==> config.mk <==
export PLATFORM = asap7
export DESIGN_NAME = counter_seq_ctrl
export DESIGN_NICKNAME = d
export VERILOG_FILES = /design/src/rtl/counter_seq_ctrl.sv
export SDC_FILE = /design/constraint.sdc
export NUM_CORES = 1
export LEC_CHECK = 0
export BUFFER_PORTS_ARGS = -buffer_cell BUFx2_ASAP7_75t_R
export CORE_MARGIN = 1
export CORE_UTILIZATION = 30
export CORNER = BC
export CTS_BUF_LIST = BUFx16f_ASAP7_75t_R
export CTS_CLUSTER_SIZE = 24
export DETAILED_ROUTE_END_ITERATION = 8
export GPL_TIMING_DRIVEN = 0
export MAX_ROUTING_LAYER = M5
export SLEW_MARGIN = 10
export SYNTH_ARGS = -nofsm -noshare
export SYNTH_HDL_FRONTEND = slang
export SYNTH_SLANG_ARGS = --single-unit
==> constraint.sdc <==
# times in ps, capacitances in fF
create_clock -name clk -period 200 [get_ports clk]
set_clock_uncertainty 10 [all_clocks]
set_input_delay 30 -clock clk [delete_from_list [all_inputs] [get_ports clk]]
set_output_delay 30 -clock clk [all_outputs]
set_load 2 [all_outputs]
==> src/rtl/counter_seq_ctrl.sv <==
// Multi-pass run counter: counts 0..limit for (reps+1) passes per accepted command,
// with pause (HOLD), abort, per-pass wrap pulse and a completion pulse.
module counter_seq_ctrl #(
  parameter int DATA_W = 4,
  parameter int PASS_W = 3
) (
  input  logic              clk,
  input  logic              reset,
  input  logic              cmd_valid,
  output logic              cmd_ready,
  input  logic [DATA_W-1:0] cmd_limit,
  input  logic [PASS_W-1:0] cmd_reps,
  input  logic              pause,
  input  logic              abort,
  output logic [DATA_W-1:0] count,
  output logic [PASS_W-1:0] pass_idx,
  output logic              busy,
  output logic              wrap,
  output logic              done
);

  typedef enum logic [1:0] {
    S_IDLE   = 2'd0,
    S_RUN    = 2'd1,
    S_HOLD   = 2'd2,
    S_FINISH = 2'd3
  } state_t;

  state_t              r_state;
  state_t              w_state_nxt;
  logic [DATA_W-1:0]   r_count;
  logic [DATA_W-1:0]   w_count_nxt;
  logic [PASS_W-1:0]   r_pass;
  logic [PASS_W-1:0]   w_pass_nxt;
  logic [DATA_W-1:0]   r_limit;
  logic [DATA_W-1:0]   w_limit_nxt;
  logic [PASS_W-1:0]   r_reps;
  logic [PASS_W-1:0]   w_reps_nxt;
  logic                r_wrap;
  logic                w_wrap_nxt;
  logic                r_done;
  logic                w_done_nxt;

  // Priority inside RUN/HOLD: abort beats pause beats counting.
  always_comb begin
    w_state_nxt = r_state;
    w_count_nxt = r_count;
    w_pass_nxt  = r_pass;
    w_limit_nxt = r_limit;
    w_reps_nxt  = r_reps;
    w_wrap_nxt  = 1'b0;
    w_done_nxt  = 1'b0;
    case (r_state)
      S_IDLE: begin
        w_count_nxt = '0;
        w_pass_nxt  = '0;
        if (cmd_valid) begin
          w_limit_nxt = cmd_limit;
          w_reps_nxt  = cmd_reps;
          w_state_nxt = S_RUN;
        end
      end
      S_RUN: begin
        if (abort) begin
          w_state_nxt = S_IDLE;
          w_count_nxt = '0;
          w_pass_nxt  = '0;
        end else if (pause) begin
          w_state_nxt = S_HOLD;
        end else if (r_count == r_limit) begin
          w_count_nxt = '0;
          w_wrap_nxt  = 1'b1;
          if (r_pass == r_reps) begin
            w_state_nxt = S_FINISH;
            w_done_nxt  = 1'b1;
          end else begin
            w_pass_nxt = r_pass + 1'b1;
          end
        end else begin
          w_count_nxt = r_count + 1'b1;
        end
      end
      S_HOLD: begin
        if (abort) begin
          w_state_nxt = S_IDLE;
          w_count_nxt = '0;
          w_pass_nxt  = '0;
        end else if (!pause) begin
          w_state_nxt = S_RUN;
        end
      end
      S_FINISH: begin
        w_state_nxt = S_IDLE;
        w_count_nxt = '0;
        w_pass_nxt  = '0;
      end
      default: begin
        w_state_nxt = S_IDLE;
        w_count_nxt = '0;
        w_pass_nxt  = '0;
      end
    endcase
  end

  always_ff @(posedge clk) begin
    if (reset) begin
      r_state <= S_IDLE;
      r_count <= '0;
      r_pass  <= '0;
      r_limit <= '0;
      r_reps  <= '0;
      r_wrap  <= 1'b0;
      r_done  <= 1'b0;
    end else begin
      r_state <= w_state_nxt;
      r_count <= w_count_nxt;
      r_pass  <= w_pass_nxt;
      r_limit <= w_limit_nxt;
      r_reps  <= w_reps_nxt;
      r_wrap  <= w_wrap_nxt;
      r_done  <= w_done_nxt;
    end
  end

  assign cmd_ready = (r_state == S_IDLE);
  assign busy      = (r_state != S_IDLE);
  assign count     = r_count;
  assign pass_idx  = r_pass;
  assign wrap      = r_wrap;
  assign done      = r_done;

endmodule
==> results of run 1 <==
-- layer usage --
| metal | up-vias | routed length [um] | GRT usage [%] |
|---|---|---|---|
| M1 | 421 | - | - |
| M2 | 529 | 104 | 9.325 |
| M3 | 55 | 120 | 8.239 |
| M4 | 12 | 17 | 2.046 |
| M5 | 0 | 8 | 1.374 |
| M6 | 0 | 0 | - |
| M7 | - | 0 | - |
-- logic make-up (layout without fill, tap and decap cells) --
| logic type | Yosys count | after routing | synth area share [%] |
|---|---|---|---|
| simple gates | 43 | 43 | 29.16 |
| compound gates | 23 | 23 | 18.26 |
| buf+inv | 19 | 45 | 7.064 |
| flops | 18 | 18 | 36.33 |
| xor+xnor | 8 | 8 | 9.183 |
-- sequential cells by signal, summed over array words and instances, names as in the netlist --
name,count
r_limit,4
count,4
pass_idx,3
wrap,1
done,1
r_state,2
r_reps,3
-- stage by stage --
step	util, %	hold slack, ps	cells
final	39.72	5.491	187
after global routing	39.72	5.875	187
after CTS	39.72	4.585	187
after detailed placement	37.53	33.73	183
after global placement	37.53	34.20	183
after floorplan	-	16.32	111
-- Yosys cell counts, drive strengths merged --
library cell,instances
OR4,1
NOR3,1
OA31,1
AOI21,1
AND2,6
DFFHQN,18
AND4,1
AND3,5
OA211,10
NOR2,6
AND5,3
OAI21,1
XOR2,3
NAND2,13
BUF,3
OR3,7
OA21,3
XNOR2,5
AOI211,1
INV,16
AO21,6
-- power by group through the flow --
stage	Combinational, mW	Sequential (mW)	Clock, mW
floorplan	0.0544	0.155	0
global placement	0.0669	0.155	0
detailed placement	0.0674	0.155	0
CTS	0.0678	0.153	0.196
global route	0.0704	0.153	0.199
finish	0.0675	0.152	0.194
-- how the worst max path moves through the flow --
| stage | end | slack, ps | cells past startpoint |
|---|---|---|---|
| floorplan | pass_idx[1]$_SDFFE_PP0P_ | 11 | 5 |
| global placement | pass_idx[1]$_SDFFE_PP0P_ | 5 | 5 |
| detailed placement | pass_idx[1]$_SDFFE_PP0P_ | 6 | 5 |
| CTS | pass_idx[1]$_SDFFE_PP0P_ | 9 | 5 |
| global route | pass_idx[1]$_SDFFE_PP0P_ | 5 | 5 |
| finish | pass_idx[1]$_SDFFE_PP0P_ | 8 | 5 |
-- layout make-up --
cell class | instances | area [sq um] | area share (%)
clock inverters | 1 | 0.05832 | 0.3147
well taps | 50 | 1.458 | 7.868
inverters | 16 | 0.7144 | 3.855
repair buffers | 22 | 1.604 | 8.655
plain buffers | 3 | 0.3062 | 1.652
flip-flops and latches | 18 | 5.249 | 28.32
clock buffers | 3 | 0.9623 | 5.193
multi-input cells | 74 | 8.179 | 44.14
==> results.json, run 1 <==
{
  "reg2reg_from": "count[1]$_SDFFE_PP0P_",
  "p_comb_share_pct": 16.3,
  "seq_power_share_pct": 36.8,
  "setup-tns-final_ps": 0,
  "leakage_nw": 11.97,
  "rows": 25,
  "die_area_sq_um": 79.91,
  "start_util_pct": 30.97,
  "ys_seq_elements": 18,
  "rsz0062_at_grt": "false",
  "critPathBufInv": 0,
  "total_power_mw": 0.4144,
  "cpMaxStageDelayCell": "DFFHQNx1",
  "cts-root-buf": "BUFx16f",
  "slew_viol_final": 0,
  "ir_drop_uv": 6949,
  "status": "finished, final reports clean",
  "internal-power_mw": 0.3193,
  "clkLatencyLatePin_ps": 28,
  "htreeDepth": 1,
  "max-clock-path-buffers": 2,
  "fmax_mhz": 5208,
  "crit_family": "simple AND/OR/NAND/NOR gates",
  "whs_endpoint": "r_state[0]$_SDFFE_PP0P_",
  "core_sq_um": 46.66,
  "cts_setup_buffers": 0,
  "holdPathStages": 2,
  "fin_ws_ps": 7.997,
  "ios": 23,
  "grt_pass1_wl_um": 425,
  "ys_warn_count": 1,
  "grt_usage_pct": 5.598,
  "die_w_um": 8.939,
  "p_sw_mw": 0.09510,
  "place_congestion": 0.5538,
  "syn_inst": 111,
  "nNetsFinal": 150,
  "synth_cell_type_count": 29,
  "antenna_cells": 0,
  "final_common_cell": "BUFx2",
  "syn2layout_area_growth_pct": 28.25,
  "powerDensity_nw_per_um2": 22360,
  "first_pass_iters": 4,
  "fin_area_sq_um": 18.53,
  "r2r-end": "pass_idx[1]$_SDFFE_PP0P_",
  "cts_buffers": 3,
  "drive_above_1_share_pct": 43.07,
  "clk_pin_slew_worst_paths_ps": 8,
  "maxCapViolCount": 0,
  "hp-class": "input port to flip-flop",
  "path_class": "flip-flop to flip-flop",
  "crit_path_start": "count[1]$_SDFFE_PP0P_",
  "hold_start": "reset",
  "vias": 1017,
  "cpPeakStageDelay_ps": 48,
  "fin_crit_sh_pct": 96.00,
  "p_clk_share_pct": 46.9,
  "wl_um": 251,
  "drt_iter0_drc": 7,
  "cts_resized": 0,
  "reg2reg_depth": 5,
  "final_cell_mix": "BUFx2 (23), DFFHQNx1 (18), INVx1 (15), NAND2x1 (13), OA211x2 (10)",
  "nFillCells": 224,
  "netlist_area_sq_um": 14.45,
  "synthTopCellsByArea": "DFFHQNx1 (36%), OA211x2 (8.1%), NAND2x1 (7.9%), INVx1 (4.5%), NOR2x1 (3.6%)",
  "relSlewSlack_pct": 83.43,
  "hold_viol": 0,
  "wire_per_inst_um": 1.342,
  "switching_share_pct": 22.95,
  "ys_seq_area_share_pct": 36.33,
  "grt_max_degree": 11,
  "yosysTopAreaCell": "DFFHQNx1",
  "place_area_sq_um": 17.51,
  "ctsHoldBuffers": 0,
  "dieHeight_um": 8.939,
  "avgSynthCellArea_sq_um": 0.1302,
  "clock-sinks": 18,
  "synth_top_area_share_pct": 36.33,
  "cp.required_ps": 209,
  "cp_data_arrival_time_ps": 201,
  "place_ws_ps": 5.915,
  "setup_violations": 0,
  "globalRoute.totalOverflow": 0,
  "portBuffers": 22,
  "dp_hpwl_um": 207,
  "start_kind": "flip-flop",
  "tightest_slew_ps": 53.03,
  "crit_path_end_kind": "flip-flop",
  "cts_tree": "built",
  "ant_nets": 0,
  "cp_cell_sequence": "XNOR2x1 -> AND4x2 -> AND2x4 -> AND5x2 -> OA31x2",
  "ff2ff_setup_slack_ps": 8,
  "synth_fp_nets": 123,
  "post_drt_via_cell_ratio": 5.439,
  "drc": 0,
  "period_minus_slack_ps": 192.0,
  "crit_path_max_fanout": 5,
  "first_global_vias": 1023
}
(Power assumes the default switching activity.)
==> run 2, diff against run 1 <==
- ABC_AREA: not set -> 1
- CORE_MARGIN: 1 -> not set
- REMOVE_ABC_BUFFERS: not set -> 1
==> run 2 against run 1 <==
Global-route usage fell by 0.55 points. Worst hold slack improved by 1.3 ps. Register-to-register slack better by 21 ps. Sequential share of layout area decreased by 3.0 points. Clock power fell by 2%. Maximum frequency is 12% higher. First-iteration DRC count grew to 2.7 times the previous value. Final area grew 12%. Critical path depth is 2 lower. Die area up 13%. Routed wire length rose by 4.0%. Non-clock buffer count fell by 3. Critical path type is now flip-flop to output port.
==> results.json, run 2 <==
{
  "dieHeight_um": 9.511,
  "fmax_mhz": 5814,
  "clkLatencyLatePin_ps": 28,
  "fin_util_pct": 38.08,
  "drive_above_1_share_pct": 42.67,
  "crit_path_end_kind": "output port",
  "htreeDepth": 1,
  "use_m4_pct": 1.746,
  "first_pass_iters": 3,
  "slew_viol_final": 0,
  "nNetsFinal": 164,
  "final_cell_mix": "BUFx2 (22), DFFHQNx1 (18), INVx1 (16), NOR2x1 (12), AND2x2 (10)",
  "cts_resized": 0,
  "vias": 1014,
  "globalRoute.totalOverflow": 0,
  "start_kind": "flip-flop",
  "status": "finished, final reports clean",
  "avgSynthCellArea_sq_um": 0.1312,
  "clock-sinks": 18,
  "tightest_slew_ps": 62.26,
  "async_reset_ff_share_pct": 0,
  "grt_usage_pct": 5.049,
  "ios": 23,
  "cpPeakStageDelay_ps": 55,
  "period_minus_slack_ps": 172.0,
  "drt_iter0_drc": 19,
  "hp-class": "input port to flip-flop",
  "cts_buffers": 3,
  "relSlewSlack_pct": 80.54,
  "synth_cell_type_count": 28,
  "ff2ff_setup_slack_ps": 29,
  "cp.required_ps": 160,
  "first_global_vias": 1036,
  "dp_hpwl_um": 217.1,
  "clk_pin_slew_worst_paths_ps": 8,
  "place_ws_ps": 25.82,
  "cts_setup_buffers": 0,
  "grt_busiest_layer": "M2",
  "m3_usage_pct": 7.946,
  "ant_nets": 0,
  "synth_adder_area_share_pct": 0,
  "ys_seq_area_share_pct": 31.01,
  "max-clock-path-buffers": 2,
  "yosysTopAreaCell": "DFFHQNx1",
  "cpMaxStageDelayCell": "DFFHQNx1",
  "yosys.area_share.simple_pct": 34.80,
  "wire_per_inst_um": 1.279,
  "fin_ws_ps": 28.00,
  "leakage_nw": 13.22,
  "netlist_area_sq_um": 16.93,
  "synth_xor_area_share_pct": 11.63,
  "die_w_um": 9.511,
  "synth_comb_area_leader": "simple AND/OR/NAND/NOR gates",
  "post_drt_via_cell_ratio": 4.971,
  "ir_drop_uv": 6706,
  "total_power_mw": 0.4918,
  "grt_pass1_wl_um": 444,
  "yosys-top-cells-count": "DFFHQNx1 (18), INVx1 (16), NOR2x1 (12), AND2x2 (10), XOR2x2 (9)",
  "final_common_cell": "BUFx2",
  "rows": 27,
  "path_class": "flip-flop to output port",
  "dp.cells": 201,
  "setup-tns-final_ps": 0,
  "wl_um": 261,
  "synthTopCellsByArea": "DFFHQNx1 (31%), XOR2x2 (8.5%), NOR2x1 (6.2%), NAND3x1 (5.7%), AND2x2 (5.2%)",
  "portBuffers": 22,
  "crit_path_max_fanout": 7,
  "syn_inst": 129,
  "cp_data_arrival_time_ps": 132,
  "hold_viol": 0,
  "rsz0062_at_grt": "false",
  "ys.flop_type": "DFFHQNx1",
  "die_area_sq_um": 90.46,
  "ctsHoldBuffers": 0,
  "synth_compound_area_share_pct": 15.07,
  "cp_cell_sequence": "AND2x2 -> INVx2 -> BUFx2",
  "finalNonFillerCells": 204,
  "ys_seq_elements": 18,
  "grt_max_degree": 15,
  "start_util_pct": 31.16,
  "fin_crit_sh_pct": 86.00,
  "syn2layout_area_growth_pct": 22.22,
  "place_congestion": 0.5304,
  "maxCapViolCount": 0,
  "powerDensity_nw_per_um2": 23770,
  "cts_tree": "built",
  "m2_usage_pct": 8.038,
  "setup_violations": 0,
  "core_sq_um": 54.33,
  "yosysMostFrequentCell": "DFFHQNx1",
  "drc": 0,
  "antenna_cells": 0,
  "ys_warn_count": 1,
  "synth_top_area_share_pct": 31.01,
  "cts-root-buf": "BUFx16f"
}
run 2: cell count changes in the layout (fill, tap and decap cells not counted), sizes merged, moves of 3 or more:
cell	previous run	this run
AND2	6	11
AND5	3	0
AOI21	1	7
BUF	28	25
NAND2	13	8
NAND3	0	6
NOR2	6	16
OA211	10	0
OAI21	1	7
OR3	7	1
XNOR2	5	0
XOR2	3	12
run 2: worst max-delay path: cells and delay by family, from the launching register on:
kind / cells / cell delay (ps)
flops: 1 / 55
buf+inv: 2 / 25
simple gates: 1 / 24
run 2: path summary, 6_finish.rpt:
path	startpoint	to	cells after the start
worst min register to register	r_state[1]$_SDFFE_PP0P_	r_state[1]$_SDFFE_PP0P_	1
worst max register to register	r_state[1]$_SDFFE_PP0P_	pass_idx[2]$_SDFFE_PP0P_	6
worst min-delay path	reset	pass_idx[0]$_SDFFE_PP0P_	2
worst max-delay path	r_state[1]$_SDFFE_PP0P_	busy	3
run 2: per-layer routing:
metal / vias up / routed length (um)
M7: - / 0
M6: 0 / 0
M5: 0 / 10
M4: 14 / 17
M3: 35 / 129
M2: 520 / 102
M1: 445 / -
run 2: logic make-up after synthesis:
| group | after synthesis |
|---|---|
| buf+inv | 23 |
| xor+xnor | 12 |
| flops | 18 |
| compound gates | 24 |
| simple gates | 52 |
run 2: cell type report:
type | instances | area, sq um
fillers | 284 | 33.64
multi-input cells | 88 | 10.41
flip-flops and latches | 18 | 5.249
repair buffers | 22 | 1.604
well taps | 54 | 1.575
clock buffers | 3 | 0.9623
inverters | 19 | 0.8894
run 2: power breakdown:
| part | total, mW | switching (mW) | internal [mW] | leakage (nW) |
|---|---|---|---|---|
| Sequential | 0.165 | 0.0117 | 0.153 | 2.95 |
| Clock | 0.190 | 0.0533 | 0.137 | 0.978 |
| Combinational | 0.137 | 0.0761 | 0.0611 | 9.29 |
run 2: per-stage QoR:
stage / hold slack [ps] / instance area (sq um)
after floorplan: 14.73 / 16.55
after global placement: 36.97 / 19.73
after detailed placement: 37.12 / 19.73
after CTS: 7.170 / 20.69
after global routing: 8.721 / 20.69
final: 6.838 / 20.69
==> run 3, diff against run 2 <==
==> constraint.sdc (replaced) <==
# times in ps, capacitances in fF
create_clock -name clk -period 200 [get_ports clk]
set_clock_uncertainty 10 [all_clocks]
set_input_delay 60 -clock clk [delete_from_list [all_inputs] [get_ports clk]]
set_output_delay 60 -clock clk [all_outputs]
set_load 2 [all_outputs]
==> run 3 against run 2 <==
Via count hardly changed. Clock power hardly changed. First-iteration DRC count is 16% higher. Final cell count is 0.98% higher. Non-clock buffer count is 2 higher. Sequential share of layout area is 0.16 points lower. Flip-flop and latch count stayed put. Power is 0.70% higher. Setup slack worse by 16 ps. Final area is 0.92% higher. Global-route usage stayed put. Largest power group unchanged. Worst hold slack better by 30 ps. Highest routed layer unchanged.
==> results.json, run 3 (synthesis gave the netlist of run 2 again) <==
{
  "vias": 1015,
  "place_congestion": 0.5304,
  "globalRoute.totalOverflow": 0,
  "final_cell_mix": "BUFx2 (22), DFFHQNx1 (17), INVx1 (16), NOR2x1 (12), AND2x2 (10)",
  "setup-tns-final_ps": 0,
  "nNetsFinal": 166,
  "drive_above_1_share_pct": 44.08,
  "grt_usage_pct": 5.049,
  "rsz0062_at_grt": "false",
  "max-clock-path-buffers": 2,
  "cp.required_ps": 130,
  "rows": 27,
  "slew_viol_final": 0,
  "first_global_vias": 1036,
  "grt_max_degree": 15,
  "crit_path_max_fanout": 3,
  "cts-root-buf": "BUFx16f",
  "cp_data_arrival_time_ps": 118,
  "reg2reg_depth": 7,
  "wl_um": 262,
  "fin_util_pct": 38.43,
  "fmax_mhz": 5312,
  "dp_hpwl_um": 217.1,
  "maxCapViolCount": 0,
  "drt_iter0_drc": 22,
  "powerDensity_nw_per_um2": 23720,
  "ios": 23,
  "die_w_um": 9.511,
  "ant_nets": 0,
  "status": "finished, final reports clean",
  "start_util_pct": 31.16,
  "relSlewSlack_pct": 80.60,
  "htreeDepth": 1,
  "die_area_sq_um": 90.46,
  "wire_per_inst_um": 1.272,
  "cts_tree": "built",
  "hold_viol": 0,
  "first_pass_iters": 3,
  "grt_pass1_wl_um": 444,
  "period_minus_slack_ps": 188.2,
  "crit_path_end_kind": "output port",
  "core_sq_um": 54.33,
  "dieHeight_um": 9.511,
  "hold_slack_ps": 36.72,
  "drc": 0,
  "post_drt_via_cell_ratio": 4.927,
  "holdPathStages": 2,
  "fin_crit_sh_pct": 94.12,
  "antenna_cells": 0,
  "clkLatencyLatePin_ps": 28,
  "hp-class": "input port to flip-flop",
  "start_kind": "flip-flop",
  "cts_buffers": 3,
  "leakage_nw": 13.50,
  "tightest_slew_ps": 62.08,
  "syn2layout_area_growth_pct": 23.34,
  "portBuffers": 22,
  "final_common_cell": "BUFx2",
  "clock-sinks": 18,
  "path_class": "flip-flop to output port",
  "clk_pin_slew_worst_paths_ps": 8,
  "setup_violations": 0,
  "ir_drop_uv": 6707
}
[run 3: cell count changes in the layout (fill, tap and decap cells not counted)]
| cell | previous run | this run |
|---|---|---|
| DFFHQNx1 | 18 | 17 |
| DFFHQNx2 | 0 | 1 |
| BUFx3 | 0 | 2 |
[run 3: worst paths after layout]
check / from / end / slack, ps
worst max-delay path: r_state[0]$_SDFFE_PP0P_ / busy / 12
worst min-delay path: reset / pass_idx[0]$_SDFFE_PP0P_ / 37
worst max register to register: r_state[1]$_SDFFE_PP0P_ / pass_idx[2]$_SDFFE_PP0P_ / 28
worst min register to register: r_state[1]$_SDFFE_PP0P_ / r_state[1]$_SDFFE_PP0P_ / 47
[run 3: layout make-up]
type | count | area (sq um)
Clock buffer | 3 | 0.9623
Sequential cell | 18 | 5.263
Inverter | 19 | 0.8894
Timing Repair Buffer | 24 | 1.779
Multi-Input combinational cell | 88 | 10.41
Tap cell | 54 | 1.575
Fill cell | 287 | 33.45
[run 3: power by group]
part	leakage (nW)	switching, mW	internal [mW]	total (mW)
sequential	2.99	0.0101	0.153	0.163
combinational	9.53	0.0782	0.0637	0.142
clock	0.978	0.0532	0.137	0.190
total	13.5	0.141	0.354	0.495
[run 3: per-stage QoR]
| step | power [mW] | instance area (sq um) | std cells | setup slack [ps] |
|---|---|---|---|---|
| after detailed placement | 0.3056 | 19.73 | 201 | 7.546 |
| after global routing | 0.5083 | 20.88 | 206 | 7.527 |
| final | 0.4952 | 20.88 | 206 | 11.76 |
| after global placement | 0.3042 | 19.73 | 201 | 8.601 |
| after CTS | 0.4964 | 20.70 | 204 | 0.9761 |
| after floorplan | 0.2838 | 16.55 | 125 | 29.47 |
[run 3: critical path: stages, from the launching register on]
cell and delay, ps:
DFFHQNx1 43, AND2x2 22, INVx2 9, BUFx2 16
[run 3: repair_timing]
action | 4_1_cts | 5_1_grt
endpoints found under the setup margin | 1 | 1
gates cloned | 0 | 0
hold buffers | 0 | 0
gates resized for setup | 1 | 0
setup buffers | 0 | 2
[run 3: per-layer routing]
layer | track usage [%] | vias up | routed length (um) | part of all wire, %
M1 | - | 449 | - | -
M2 | 8.038 | 517 | 101 | 39
M3 | 7.946 | 35 | 131 | 50
M4 | 1.746 | 14 | 18 | 6.9
M5 | 1.104 | 0 | 10 | 3.8
M6 | - | 0 | 0 | 0
M7 | - | - | 0 | 0
